`config.mk`:
```
export PLATFORM = ihp-sg13g2
export DESIGN_NAME = uart_prog_loader
export DESIGN_NICKNAME = d
export VERILOG_FILES = /design/src/rtl/uart_prog_pkg.sv /design/src/rtl/prog_byte_fifo.sv /design/src/rtl/uart_prog_loader.sv
export SDC_FILE = /design/constraint.sdc
export NUM_CORES = 1
export LEC_CHECK = 0
export ABC_AREA = 1
export BUFFER_PORTS_ARGS = -buffer_cell sg13g2_buf_2
export CAP_MARGIN = 20
export CELL_PAD_IN_SITES_DETAIL_PLACEMENT = 2
export CELL_PAD_IN_SITES_GLOBAL_PLACEMENT = 2
export CORE_MARGIN = 25
export CORE_UTILIZATION = 28
export CTS_BUF_LIST = sg13g2_buf_16
export CTS_CLUSTER_DIAMETER = 80
export DETAILED_ROUTE_END_ITERATION = 8
export PLACE_DENSITY = 0.67
export SYNTH_ARGS = -nofsm -noshare
export SYNTH_HDL_FRONTEND = slang
export SYNTH_HIERARCHICAL = 1
export SYNTH_SLANG_ARGS = --single-unit
```
`constraint.sdc`:
```
create_clock -name clk_ram -period 3.4 [get_ports clk_ram]
set_input_delay 0.51 -clock clk_ram [delete_from_list [all_inputs] [get_ports clk_ram]]
set_output_delay 0.51 -clock clk_ram [all_outputs]
set_load 0.02 [all_outputs]
```
`src/rtl/uart_prog_pkg.sv`:
```
// Shared types and constants for the UART program loader.
package uart_prog_pkg;

    typedef enum logic [3:0] {
        StIdle,
        StAddrH,
        StAddrL,
        StLenH,
        StLenL,
        StPayload,
        StCheck,
        StDrain,
        StResetCpu
    } state_e;

    localparam logic [7:0]  SYNC_BYTE = 8'hA5;
    localparam int unsigned HDR_BYTES = 4;

endpackage

```
`src/rtl/prog_byte_fifo.sv`:
```
// Synchronous 8-bit byte FIFO; a push into a full FIFO is accepted only when a pop happens in
// the same cycle.
module prog_byte_fifo #(
    parameter int unsigned DEPTH = 4
) (
    input  logic       clk,
    input  logic       rst_n,
    input  logic       i_push,
    input  logic [7:0] i_data,
    input  logic       i_pop,
    output logic [7:0] o_data,
    output logic       o_full,
    output logic       o_empty
);

    localparam int unsigned AW = $clog2(DEPTH);

    logic [7:0]    r_mem [DEPTH];
    logic [AW-1:0] r_wptr;
    logic [AW-1:0] r_rptr;
    logic [AW:0]   r_count;
    logic          w_do_push;
    logic          w_do_pop;

    assign o_full    = (r_count == (AW+1)'(DEPTH));
    assign o_empty   = (r_count == '0);
    assign w_do_pop  = i_pop && !o_empty;
    assign w_do_push = i_push && (!o_full || w_do_pop);
    assign o_data    = r_mem[r_rptr];

    always_ff @(posedge clk) begin
        if (w_do_push) r_mem[r_wptr] <= i_data;
    end

    always_ff @(posedge clk or negedge rst_n) begin
        if (!rst_n) begin
            r_wptr  <= '0;
            r_rptr  <= '0;
            r_count <= '0;
        end else begin
            if (w_do_push) r_wptr <= r_wptr + AW'(1);
            if (w_do_pop)  r_rptr <= r_rptr + AW'(1);
            case ({w_do_push, w_do_pop})
                2'b10:   r_count <= r_count + (AW+1)'(1);
                2'b01:   r_count <= r_count - (AW+1)'(1);
                default: r_count <= r_count;
            endcase
        end
    end

endmodule

```
`src/rtl/uart_prog_loader.sv`:
```
// Loads UART bytes into program RAM in raw or framed mode, holding the CPU off RAM meanwhile.
// Define UART_PROG_CHECKSUM_EN to require a trailing checksum byte in framed mode.
module uart_prog_loader
    import uart_prog_pkg::*;
#(
    parameter int unsigned       ADDR_W     = 16,
    parameter logic [ADDR_W-1:0] BASE_ADDR  = ADDR_W'(16'h0600),
    parameter bit                FRAMED     = 1'b1,
    parameter int unsigned       FIFO_DEPTH = 4,
    parameter int unsigned       TIMEOUT    = 2000,
    parameter int unsigned       RESET_HOLD = 160
) (
    input  logic              clk_ram,
    input  logic              reset,
    input  logic [7:0]        rx_data,
    input  logic              rx_strobe,
    input  logic              ram_grant,
    output logic [ADDR_W-1:0] waddr,
    output logic [7:0]        wdata,
    output logic              write_en,
    output logic              ask_for_ram,
    output logic              end_of_data,
    output logic              load_err
);

    localparam int unsigned TW = $clog2(TIMEOUT + 1);
    localparam int unsigned HW = $clog2(RESET_HOLD + 1);
`ifdef UART_PROG_CHECKSUM_EN
    localparam state_e POST_PAYLOAD = StCheck;
`else
    localparam state_e POST_PAYLOAD = StDrain;
`endif

    state_e            r_state;
    logic              r_ask;
    logic              r_eod;
    logic              r_err;
    logic              r_write_en;
    logic [ADDR_W-1:0] r_ptr;
    logic [ADDR_W-1:0] r_waddr;
    logic [7:0]        r_wdata;
    logic [7:0]        r_addr_h;
    logic [15:0]       r_len;
    logic [TW-1:0]     r_idle_cnt;
    logic [HW-1:0]     r_hold_cnt;
`ifdef UART_PROG_CHECKSUM_EN
    logic [7:0]        r_sum;
    logic [7:0]        w_sum_next;
    assign w_sum_next = r_sum + rx_data;
`endif

    logic        w_empty;
    logic        w_full;
    logic [7:0]  w_fifo_data;
    logic        w_pop;
    logic        w_accept;
    logic        w_overflow;
    logic        w_push;
    logic        w_idle_max;
    logic        w_abortable;
    logic        w_timeout;
    logic [15:0] w_len_next;

    assign w_pop       = ram_grant && !w_empty;
    assign w_accept    = rx_strobe && ((r_state == StPayload) || (!FRAMED && r_state == StIdle));
    assign w_overflow  = w_accept && w_full && !w_pop;
    assign w_push      = w_accept && !w_overflow;
    assign w_idle_max  = (r_idle_cnt == TW'(TIMEOUT - 1));
    assign w_abortable = r_state inside {StAddrH, StAddrL, StLenH, StLenL, StPayload, StCheck};
    assign w_timeout   = w_idle_max && !rx_strobe && w_abortable;
    assign w_len_next  = {r_len[15:8], rx_data};

    prog_byte_fifo #(
        .DEPTH(FIFO_DEPTH)
    ) u_fifo (
        .clk    (clk_ram),
        .rst_n  (reset),
        .i_push (w_push),
        .i_data (rx_data),
        .i_pop  (w_pop),
        .o_data (w_fifo_data),
        .o_full (w_full),
        .o_empty(w_empty)
    );

    always_ff @(posedge clk_ram or negedge reset) begin
        if (!reset) begin
            r_write_en <= 1'b0;
            r_waddr    <= BASE_ADDR;
            r_wdata    <= 8'h00;
        end else begin
            r_write_en <= w_pop;
            if (w_pop) begin
                r_waddr <= r_ptr;
                r_wdata <= w_fifo_data;
            end
        end
    end

    always_ff @(posedge clk_ram or negedge reset) begin
        if (!reset) begin
            r_state    <= StIdle;
            r_ask      <= 1'b0;
            r_eod      <= 1'b0;
            r_err      <= 1'b0;
            r_ptr      <= BASE_ADDR;
            r_addr_h   <= 8'h00;
            r_len      <= 16'h0000;
            r_idle_cnt <= '0;
            r_hold_cnt <= '0;
`ifdef UART_PROG_CHECKSUM_EN
            r_sum      <= 8'h00;
`endif
        end else begin
            if (rx_strobe)        r_idle_cnt <= '0;
            else if (!w_idle_max) r_idle_cnt <= r_idle_cnt + TW'(1);
            if (w_pop) r_ptr <= r_ptr + ADDR_W'(1);
`ifdef UART_PROG_CHECKSUM_EN
            if (rx_strobe) r_sum <= w_sum_next;
`endif
            if (w_overflow) begin
                r_err   <= 1'b1;
                r_state <= StIdle;
            end else if (w_timeout) begin
                // Raw streams end on silence; framed loads treat it as an aborted frame.
                if (FRAMED) begin
                    r_err   <= 1'b1;
                    r_state <= StIdle;
                end else begin
                    r_state <= StDrain;
                end
            end else begin
                unique case (r_state)
                    StIdle: begin
                        if (rx_strobe) begin
                            if (!FRAMED) begin
                                r_ask   <= 1'b1;
                                r_ptr   <= BASE_ADDR;
                                r_state <= StPayload;
                            end else if (rx_data == SYNC_BYTE) begin
                                r_ask   <= 1'b1;
                                r_state <= StAddrH;
`ifdef UART_PROG_CHECKSUM_EN
                                r_sum   <= 8'h00;
`endif
                            end
                        end
                    end
                    StAddrH: begin
                        if (rx_strobe) begin
                            r_addr_h <= rx_data;
                            r_state  <= StAddrL;
                        end
                    end
                    StAddrL: begin
                        if (rx_strobe) begin
                            r_ptr   <= ADDR_W'({r_addr_h, rx_data});
                            r_state <= StLenH;
                        end
                    end
                    StLenH: begin
                        if (rx_strobe) begin
                            r_len[15:8] <= rx_data;
                            r_state     <= StLenL;
                        end
                    end
                    StLenL: begin
                        if (rx_strobe) begin
                            r_len   <= w_len_next;
                            r_state <= (w_len_next == 16'h0000) ? POST_PAYLOAD : StPayload;
                        end
                    end
                    StPayload: begin
                        if (FRAMED && rx_strobe) begin
                            r_len <= r_len - 16'h0001;
                            if (r_len == 16'h0001) r_state <= POST_PAYLOAD;
                        end
                    end
                    StCheck: begin
`ifdef UART_PROG_CHECKSUM_EN
                        if (rx_strobe) begin
                            if (w_sum_next == 8'h00) begin
                                r_state <= StDrain;
                            end else begin
                                r_err   <= 1'b1;
                                r_state <= StIdle;
                            end
                        end
`else
                        r_state <= StIdle;
`endif
                    end
                    StDrain: begin
                        if (w_empty) begin
                            r_ask      <= 1'b0;
                            r_eod      <= 1'b1;
                            r_err      <= 1'b0;
                            r_hold_cnt <= '0;
                            r_state    <= StResetCpu;
                        end
                    end
                    StResetCpu: begin
                        if (r_hold_cnt == HW'(RESET_HOLD - 1)) begin
                            r_eod   <= 1'b0;
                            r_state <= StIdle;
                        end else begin
                            r_hold_cnt <= r_hold_cnt + HW'(1);
                        end
                    end
                    default: r_state <= StIdle;
                endcase
            end
        end
    end

    assign waddr       = r_waddr;
    assign wdata       = r_wdata;
    assign write_en    = r_write_en;
    assign ask_for_ram = r_ask;
    assign end_of_data = r_eod;
    assign load_err    = r_err;

endmodule

```
## Word-level counts from Yosys, hierarchy flattened

Memory sizes are Yosys's and may differ from the RTL's. A register that Yosys moved wholly into a read port is not among the register bits.
Cells that the tools add are included.

- Flip-flop bits (word level): 90
- Memory bits (writable): 32
- Output and inout port bits: 28
- Memories: 1

Memory list:

| memory | depth | bits a word | rd ports | clocked after memory_dff | write ports | line | RTL |
|---|---|---|---|---|---|---|---|
| u_fifo.r_mem | 4 | 8 | 1 | 1 | 1 | prog_byte_fifo.sv:18 | `logic [7:0] r_mem [DEPTH];` |

- Add/sub/neg operators: 8
- Eq/ne operators: 34
- Mux-type cells: 42
- Bitwise logic cells: 3
- Reductions and logical operators: 35

Operators by type and width:

| operator | number |
|---|---|
| 2-to-1 mux 16 bit | 6 |
| 2-to-1 mux 4 bit | 12 |
| 2-to-1 mux 8 bit | 4 |
| != test 4 bit, second input constant | 8 |
| case mux 4 bit (8 select lines) | 1 |
| case mux 8 bit (2 select lines) | 2 |
| case mux 8 bit (3 select lines) | 1 |
| 2-to-1 mux 11 bit | 2 |
| adder 16 x 1 -> 16 bit, second input constant | 1 |
| equality test 16 x 1 -> 1 bit, second input constant | 1 |
| equality test 4 x 3 -> 1 bit, second input constant | 4 |
| equality test 8 bit, second input constant | 2 |
| logical NOT 16 bit | 1 |
| != test 2 bit, second input constant | 8 |
| subtractor 16 x 1 -> 16 bit, second input constant | 1 |
| AND reduction 5 bit | 3 |
| AND reduction 6 bit | 2 |
| adder 11 x 1 -> 11 bit, second input constant | 1 |
| equality test 11 bit, second input constant | 1 |
| 2-to-1 mux 1 bit | 10 |
| AND reduction 10 bit | 1 |
| nonzero test 2 bit | 5 |
| logical AND 1 bit | 9 |
| adder 8 x 1 -> 8 bit, second input constant | 1 |
| 23 further kinds | 35 |

## Longest topological paths before layout

Gate-level depths: netlist (run 1).

- Depth in word-level cells: 10
- Mapped depth: 17

## Hierarchy

Netlist (run 1), hierarchy kept.

Modules (own cells, without submodules):

| module | times used | cells an instance | area an instance (µm²) | sequential area each (µm²) |
|---|---|---|---|---|
| uart_prog_loader | 1 | 518 | 7972.1 | 4458.0 |
| prog_byte_fifo | 1 | 206 | 3376.3 | 1910.6 |

## Worst setup path after synthesis (run 1)

OpenSTA, ideal clock, no wires.

- Path kind: input port to flip-flop
- Start point: in ram_grant
- End point: reg r_ptr[14]
- Library setup time: 0.130 ns
- Data arrival time: 1.562 ns
- Data required time: 3.270 ns
- Setup slack: 1.708 ns
- Stages: 11
- Path buffers: 1
- Cells stage by stage: nand3_1 > buf_4 > nor3_2 > nand4_1 > nor3_2 > nand3_1 > nor3_2 > inv_1 > nand2_1 > nand3_1 > o21ai_1

- Word-level cells in the longest chain between the ends: 6

RTL lines:

| what | line | RTL |
|---|---|---|
| from (decl) | uart_prog_loader.sv:17 | `input logic ram_grant,` |
| logical AND 1 bit * | uart_prog_loader.sv:64 | `assign w_pop = ram_grant && !w_empty;` |
| 2-to-1 mux 16 bit | uart_prog_loader.sv:117 | `if (w_pop) r_ptr <= r_ptr + ADDR_W'(1);` |
| 2-to-1 mux 16 bit | uart_prog_loader.sv:156 | `if (rx_strobe) begin` |
| 2-to-1 mux 16 bit | uart_prog_loader.sv:133 | `unique case (r_state)` |
| 2-to-1 mux 16 bit | uart_prog_loader.sv:124 | `end else if (w_timeout) begin` |
| 2-to-1 mux 16 bit * | uart_prog_loader.sv:121 | `if (w_overflow) begin` |
| to (signal assigned) | uart_prog_loader.sv:117 |  |
| to (signal assigned) | uart_prog_loader.sv:157 | `r_ptr <= ADDR_W'({r_addr_h, rx_data});` |
| to (decl) | uart_prog_loader.sv:39 | `logic [ADDR_W-1:0] r_ptr;` |

Mark *: on every way between the ends. The rest lies on a longest branch, timed or not.
A chain may end at the register's enable or synchronous reset.

## Worst setup path after layout (run 1)

- Start point: reg u_fifo.r_count[0]
- End point: mem u_fifo.r_mem[0][6]

- Word-level cells in the longest chain between the ends: 10

RTL lines:

| what | line | RTL |
|---|---|---|
| from (decl) | prog_byte_fifo.sv:21 | `logic [AW:0] r_count;` |
| from (signal assigned) | prog_byte_fifo.sv:44 | `2'b10: r_count <= r_count + (AW+1)'(1);` |
| from (signal assigned) | prog_byte_fifo.sv:45 | `2'b01: r_count <= r_count - (AW+1)'(1);` |
| from (signal assigned) | prog_byte_fifo.sv:46 | `default: r_count <= r_count;` |
| logical NOT 3 bit | prog_byte_fifo.sv:26 | `assign o_empty = (r_count == '0);` |
| named net w_empty | uart_prog_loader.sv:52 | `logic w_empty;` |
| logical NOT 1 bit | uart_prog_loader.sv:64 |  |
| logical AND 1 bit | uart_prog_loader.sv:64 |  |
| logical NOT 1 bit | uart_prog_loader.sv:66 | `assign w_overflow = w_accept && w_full && !w_pop;` |
| logical AND 1 bit | uart_prog_loader.sv:66 |  |
| logical NOT 1 bit | uart_prog_loader.sv:67 | `assign w_push = w_accept && !w_overflow;` |
| logical AND 1 bit | uart_prog_loader.sv:67 |  |
| named net w_push | uart_prog_loader.sv:58 | `logic w_push;` |
| logical AND 1 bit | prog_byte_fifo.sv:28 | `assign w_do_push = i_push && (!o_full \|\| w_do_pop);` |
| 2-to-1 mux 1 bit | prog_byte_fifo.sv:32 | `if (w_do_push) r_mem[r_wptr] <= i_data;` |
| 2-to-1 mux 1 bit (not written as such) | prog_byte_fifo.sv:32 |  |
| to (decl) | prog_byte_fifo.sv:18 |  |

The timed path passes the listed nets, and every way through them passes these cells.

==> flow_metrics.tcl, run 1 <==
set metrics [dict create \
    gr-usage-all-layers 0.05222 \
    mostFrequentLayoutCell "sg13g2_nand2_1" \
    fp.dieH_microns 251.3 \
    timing.critical_path.max_delay_family "simple AND/OR/NAND/NOR gates" \
    rr_startpoint "u_fifo/r_count[0]" \
    dpl_worst_slack_ns 1.289 \
    worst_setup_path_endpoint "u_fifo/r_mem[0][6]" \
    timing_hold_violations_final 0 \
    placeable_core_region_sq_mm 0.03944 \
    critical_path.n_buffers_inverters 5 \
    synth_cells 724 \
    synth.ff_latch_count 130 \
    grt_pass1_wl_mm 38.13 \
    yosys_warnings 4 \
    worstSetupStartpointType "flip-flop" \
    via_count_of_the_first_global_routing_pass 5815 \
    pin_count_of_the_biggest_net_entering_global_routing 17 \
    path_max_fanout 8 \
    layout_common_cells "135 x sg13g2_nand2_1, 130 x sg13g2_dfrbpq_1, 109 x sg13g2_inv_1, 96 x sg13g2_o21ai_1, 56 x sg13g2_nor2_1" \
    worstSetupEndpointType "flip-flop" \
    die_x_microns 251.3 \
    vias_after_detailed_routing 5009 \
    cts_hold_buffers 0 \
    synth_area_per_cell_sq_um 15.68 \
    clock_buffer_count_from_cts 49 \
    final.fill_count 2664 \
    worstHoldPathType "flip-flop to flip-flop" \
    synth_top_area_share 0.5612 \
    path_depth 15 \
    synth_top_cell_by_area "sg13g2_dfrbpq_1" \
    global_route.overflow_total 0 \
    synth_top_flop_cell "sg13g2_dfrbpq_1" \
    slowest_delay_ns 0.21 \
    worst_path_cell_with_the_longest_stage_delay "sg13g2_dfrbpq_1" \
    placement.io_buffers 39 \
    route.detailed.wl_per_inst_microns 27.60 \
    post-route-drc-count 0 \
    timing.fmax_mhz 504.1 \
    timing.final.ws_setup_ns 1.416 \
    worst_hold_startpoint "r_addr_h[2]" \
    number_of_cells_on_the_worst_reg_to_reg_path 15 \
    diodes 0 \
    area_growth_syn_to_fin_pct 25.29 \
    slew_violations 0 \
    timing.final.crit_period_ns 1.984 \
    initial_utilization 0.2878 \
    violations "max-fanout violations" \
    cp.arrival_ns 2.14 \
    globalplace.congestion 0.4617 \
    ys_top_cells_by_area "sg13g2_dfrbpq_1 56%, sg13g2_nand2_1 8.6%, sg13g2_o21ai_1 7.7%" \
    cts.sinks 130 \
    cts_resized 0 \
    clk_root_buffer_cell "sg13g2_buf_16" \
    number_of_tapcells 0 \
    max-clock-path-buffers 3 \
    cellPowerDensity_mw_per_mm2 502.3 \
    post_cts.repair.setup_buffers 0 \
    max-cap-violations 0 \
    p_leak_uw 1.649 \
    worstSetupStartpoint "u_fifo/r_count[0]" \
    critical_path_class "flip-flop to flip-flop" \
    clk_latency_ns 0.29 \
    slew-limit-headroom 0.8640 \
    worst_pin_slew_ns 0.3411 \
    share_of_final_layout_standard_cells_stronger_than_drive_strength_1 0.1210 \
    first_iter_violations 116 \
    clk_pin_slew_worst_paths_ns 0.02 \
    final_worst_path_cycle_share 0.5834 \
    firstDrtPassIters 4 \
    final-setup-viol-count 0 \
    design.die.area_sq_mm 0.06316 \
    outcome "complete, but fails checks" \
    post_detailed_placement_half_perimeter_wirelength_mm 17.72 \
    drt.antenna.violating_nets 0 \
    worst_ep_required_time_ns 3.56 \
    floorplan.io_pins 40 \
    minimum_setup_slack_among_reg_to_reg_paths_ns 1.42 \
    vdd_ir_drop_max_uv 13660 \
    tritoncts_clock_tree "done" \
    drv_fanout 1 \
    timing.setup.tns_ns 0 \
    worstPathCellList "inv_1 > nand2_1 > nor2_1 > inv_4 > nand2_1 > and3_1 > nand2_1 > nand2_1 > nor2_1 > nand2_2 > inv_1 > nand3_1 > buf_1 > buf_1 > o21ai_1" \
    fin_skew_ns 0.01439 \
    rows 52 \
    timing.critical_path.mode_cell "sg13g2_nand2_1" \
    totalWireLength_mm 23.96 \
    grt_setup_unrepaired "no" \
    antenna_found_initial 0 \
    worstReg2RegEnd "u_fifo/r_mem[0][6]" \
    nNetsFinal 880 \
    synth_cell_types 30 \
    clock_tree.htree_level_count 5 \
    synthesis.area_sq_mm 0.01135 \
    vias_per_cell 5.771 \
    seq_area_frac_synth 0.5612 \
]
==> sequential cells by signal, summed over array words and instances (netlist names), 2 cells and up <==
signal,count
u_fifo/r_mem,32
r_len,16
r_ptr,16
waddr,16
r_idle_cnt,11
r_addr_h,8
r_hold_cnt,8
wdata,8
r_state,4
u_fifo/r_count,3
u_fifo/r_rptr,2
u_fifo/r_wptr,2
==> final cells by class <==
class	instances	area [sq um]	area share
Timing Repair Buffer	87	702.2	0.04938
Clock inverter	2	10.89	0.0007656
Tie cell	32	232.2	0.01633
Sequential cell	130	6369	0.4479
Inverter	111	629.6	0.04428
Multi-Input combinational cell	457	4053	0.2851
Clock buffer	49	2223	0.1563
==> per-layer routing <==
layer   track usage  vias to the layer above  routed length, microns
Metal1            -                     2724                       -
Metal2       0.1258                     2268                   12630
Metal3      0.08691                       17                   11110
Metal4            0                        0                     222
Metal5            0                        -                       0
==> per-stage QoR <==
| stage | hold slack [ns] | power [uW] | cell area (sq um) | utilization | std cells |
|---|---|---|---|---|---|
| after floorplan | 0.2565 | 3951 | 11570 | - | 755 |
| after global placement | 0.2674 | 4353 | 11990 | 0.3039 | 817 |
| after detailed placement | 0.2770 | 4387 | 11990 | 0.3039 | 817 |
| after CTS | 0.2883 | 7208 | 14220 | 0.3606 | 868 |
| after global routing | 0.2346 | 7488 | 14220 | 0.3606 | 868 |
| final | 0.2758 | 7143 | 14220 | 0.3606 | 868 |
==> cells by family after synthesis <==
logic type,share of synthesized area
simple gates,0.1967
flops,0.5612
compound gates,0.1342
mux,0.01599
xor+xnor,0.01023
other cells,0.0006395
buf+inv,0.08106
==> cell usage after synthesis, types with 2 or more instances <==
library cell	count
sg13g2_nand2_1	135
sg13g2_dfrbpq_1	130
sg13g2_inv_1	107
sg13g2_o21ai_1	96
sg13g2_nor2_1	56
sg13g2_a21oi_1	42
sg13g2_nand3_1	28
sg13g2_nor3_1	20
sg13g2_a22oi_1	19
sg13g2_buf_1	12
sg13g2_mux2_1	10
sg13g2_xnor2_1	8
sg13g2_nand4_1	7
sg13g2_nor2b_1	7
sg13g2_nand2b_1	6
sg13g2_buf_4	5
sg13g2_nand2_2	5
sg13g2_a21o_1	4
sg13g2_buf_2	4
sg13g2_buf_8	4
sg13g2_nor2_2	4
sg13g2_nor4_1	4
sg13g2_nor3_2	3
sg13g2_inv_4	2
==> worst min path at each step <==
| stage | endpoint | slack [ns] | cells after the start |
|---|---|---|---|
| global route | r_ptr[10] | 0.23 | 1 |
| CTS | u_fifo/r_wptr[0] | 0.29 | 1 |
| global placement | r_ptr[9] | 0.27 | 1 |
| floorplan | r_ptr[10] | 0.26 | 1 |
| detailed placement | r_ptr[9] | 0.28 | 1 |
| finish | r_ptr[10] | 0.28 | 1 |
==> where the power goes <==
part	switching [uW]	internal (uW)	total (uW)
clock	694	2080	2780
combinational	741	450	1190
sequential	237	2930	3170
total	1670	5470	7140
==> worst reg2reg max path: stages, from the launching register on <==
cell and delay (ns):
sg13g2_dfrbpq_1 0.21, sg13g2_inv_1 0.05, sg13g2_nand2_1 0.06, sg13g2_nor2_1 0.09
sg13g2_inv_4 0.05, sg13g2_nand2_1 0.17, sg13g2_and3_1 0.14, sg13g2_nand2_1 0.06
sg13g2_nand2_1 0.10, sg13g2_nor2_1 0.15, sg13g2_nand2_2 0.13, sg13g2_inv_1 0.07
sg13g2_nand3_1 0.17, sg13g2_buf_1 0.16, sg13g2_buf_1 0.15, sg13g2_o21ai_1 0.10
(Power assumes the default switching activity.)
==> run 2, diff against run 1 <==
==> constraint.sdc (replaced) <==
create_clock -name clk_ram -period 2 [get_ports clk_ram]
set_input_delay 0.3 -clock clk_ram [delete_from_list [all_inputs] [get_ports clk_ram]]
set_output_delay 0.3 -clock clk_ram [all_outputs]
set_load 0.02 [all_outputs]
==> flow_metrics.tcl, run 2 (synthesis results as in run 1) <==
set metrics [dict create \
    rr_startpoint "u_fifo/r_count[0]" \
    slew_violations 0 \
    worst_path_cell_with_the_longest_stage_delay "sg13g2_nand4_1" \
    share_of_power_burned_in_the_clock_network 0.389 \
    worstSetupStartpointType "flip-flop" \
    rows 52 \
    p_sw_frac 0.2354 \
    p_leak_uw 1.646 \
    clock_buffer_count_from_cts 49 \
    nNetsFinal 893 \
    path_max_fanout 4 \
    final-setup-viol-count 0 \
    cellPowerDensity_mw_per_mm2 849.3 \
    timing.critical_path.max_delay_family "simple AND/OR/NAND/NOR gates" \
    postLayoutCellArea_sq_mm 0.01433 \
    design_power_total_uw 12170 \
    placeable_core_region_sq_mm 0.03944 \
    firstDrtPassIters 4 \
    worstPathCellList "inv_1 > nand2_1 > nor2_1 > inv_4 > nand3_1 > nor3_2 > nand4_1 > nor3_2 > buf_1 > nand2_2 > nor2_2 > nand2_2 > o21ai_1 > nand3_1 > nand2_1" \
    layout_common_cells "134 x sg13g2_nand2_1, 130 x sg13g2_dfrbpq_1, 108 x sg13g2_inv_1, 96 x sg13g2_o21ai_1, 59 x sg13g2_buf_1" \
    cp.arrival_ns 2.00 \
    critical_path_class "flip-flop to flip-flop" \
    die_x_microns 251.3 \
    share_of_final_layout_standard_cells_stronger_than_drive_strength_1 0.1249 \
    totalWireLength_mm 24.52 \
    clk_pin_slew_worst_paths_ns 0.02 \
    vias_after_detailed_routing 5168 \
    diodes 0 \
    max-cap-violations 0 \
    minimum_setup_slack_among_reg_to_reg_paths_ns 0.18 \
    post-route-drc-count 0 \
    combinationalPowerShare 0.169 \
    number_of_cells_on_the_worst_reg_to_reg_path 15 \
    violations "max-fanout violations" \
    globalplace.congestion 0.4652 \
    cellInternalPower_uw 9305 \
    drv_fanout 1 \
    initial_utilization 0.2878 \
    timing_hold_violations_final 0 \
    pin_count_of_the_biggest_net_entering_global_routing 17 \
    worst_ep_required_time_ns 2.17 \
    floorplan.io_pins 40 \
    dpl_worst_slack_ns 0.1578 \
    vias_per_cell 5.866 \
    pwr-share-seq 0.442 \
    number_of_tapcells 0 \
    global_route.overflow_total 0 \
    final.fill_count 2661 \
    gr-usage-all-layers 0.05324 \
    postLayoutCoreUtil 0.3634 \
    worstSetupEndpointType "flip-flop" \
    via_count_of_the_first_global_routing_pass 5931 \
    design.die.area_sq_mm 0.06316 \
    outcome "complete, but fails checks" \
    cts_hold_buffers 0 \
    grt_setup_unrepaired "yes" \
    worstReg2RegEnd "r_ptr[13]" \
    clock_tree.htree_level_count 5 \
    timing.final.ws_setup_ns 0.1765 \
    largest_register_ffs 32 \
    cts.sinks 130 \
    tritoncts_clock_tree "done" \
    grt_pass1_wl_mm 39.13 \
    first_iter_violations 184 \
    slew-limit-headroom 0.8753 \
    holdWs_ns 0.2717 \
    placement.io_buffers 39 \
    dpl_cell_area_sq_mm 0.01207 \
    timing.fmax_mhz 548.4 \
    fin_skew_ns 0.01231 \
    area_growth_syn_to_fin_pct 26.28 \
    regMostFlops "u_fifo/r_mem" \
    mostFrequentLayoutCell "sg13g2_nand2_1" \
    worstHoldPathType "primary input to async pin" \
    final_worst_path_cycle_share 0.9118 \
    drt.antenna.violating_nets 0 \
    slowest_delay_ns 0.22 \
    timing.final.crit_period_ns 1.824 \
    post_detailed_placement_half_perimeter_wirelength_mm 18.18 \
    worst_pin_slew_ns 0.3126 \
    antenna_found_initial 0 \
    vdd_ir_drop_max_uv 10640 \
    power_switching_uw 2865 \
    clk_root_buffer_cell "sg13g2_buf_16" \
    clk_latency_ns 0.29 \
    critical_path.n_buffers_inverters 3 \
    max-clock-path-buffers 3 \
    route.detailed.wl_per_inst_microns 27.83 \
    fp.dieH_microns 251.3 \
]
-- run 2: worst max path at each step --
| stage | from | endpoint | slack, ns | cells after the start |
|---|---|---|---|---|
| floorplan | u_fifo/r_count[0] | r_ptr[14] | 0.43 | 15 |
| global placement | u_fifo/r_count[0] | r_ptr[14] | 0.21 | 14 |
| detailed placement | u_fifo/r_count[1] | r_ptr[14] | 0.16 | 14 |
| CTS | u_fifo/r_count[1] | r_ptr[14] | 0.15 | 14 |
| global route | u_fifo/r_count[1] | r_ptr[14] | -0.02 | 14 |
| finish | u_fifo/r_count[0] | r_ptr[13] | 0.18 | 15 |
-- run 2: worst reg2reg max path, stage by stage, from the launching register on --
cell and delay [ns]:
sg13g2_dfrbpq_1 0.21, sg13g2_inv_1 0.05, sg13g2_nand2_1 0.06, sg13g2_nor2_1 0.10
sg13g2_inv_4 0.05, sg13g2_nand3_1 0.14, sg13g2_nor3_2 0.16, sg13g2_nand4_1 0.22
sg13g2_nor3_2 0.13, sg13g2_buf_1 0.11, sg13g2_nand2_2 0.07, sg13g2_nor2_2 0.09
sg13g2_nand2_2 0.08, sg13g2_o21ai_1 0.11, sg13g2_nand3_1 0.09, sg13g2_nand2_1 0.04
-- run 2: power groups by stage --
stage / Clock [uW] / Combinational (uW) / Sequential [uW]
6_report: 4730 / 2060 / 5380
3_3_place_gp: 0 / 2030 / 5410
3_5_place_dp: 0 / 2070 / 5410
2_1_floorplan: 0 / 1310 / 5400
5_1_grt: 4920 / 2360 / 5480
4_1_cts: 4780 / 2100 / 5400
-- run 2: cell type report --
cell class	count	area (sq um)	area share
sequential	130	6369	0.4444
timing repair buffer	100	805.6	0.05621
clock buffer	49	2223	0.1551
inverter	111	631.4	0.04406
tie	32	232.2	0.01620
clock inverter	2	10.89	0.0007596
multi-input combinational	457	4061	0.2833
-- run 2: layer usage --
metal / track usage / routed length, microns
Metal4: 0 / 185
Metal5: 0 / 0
Metal2: 0.1251 / 12790
Metal3: 0.09111 / 11550
-- run 2: repair_timing --
action / CTS / global route
setup buffers: 0 / 2
hold endpoints to repair: 0 / 0
gates resized for setup: 0 / 3
endpoints found under the setup margin: 0 / 17
-- run 2: stage by stage --
stage,setup TNS [ns],cells
2_1_floorplan,0,755
3_3_place_gp,0,828
3_5_place_dp,0,828
4_1_cts,0,879
5_1_grt,-0.02193,881
6_report,0,881
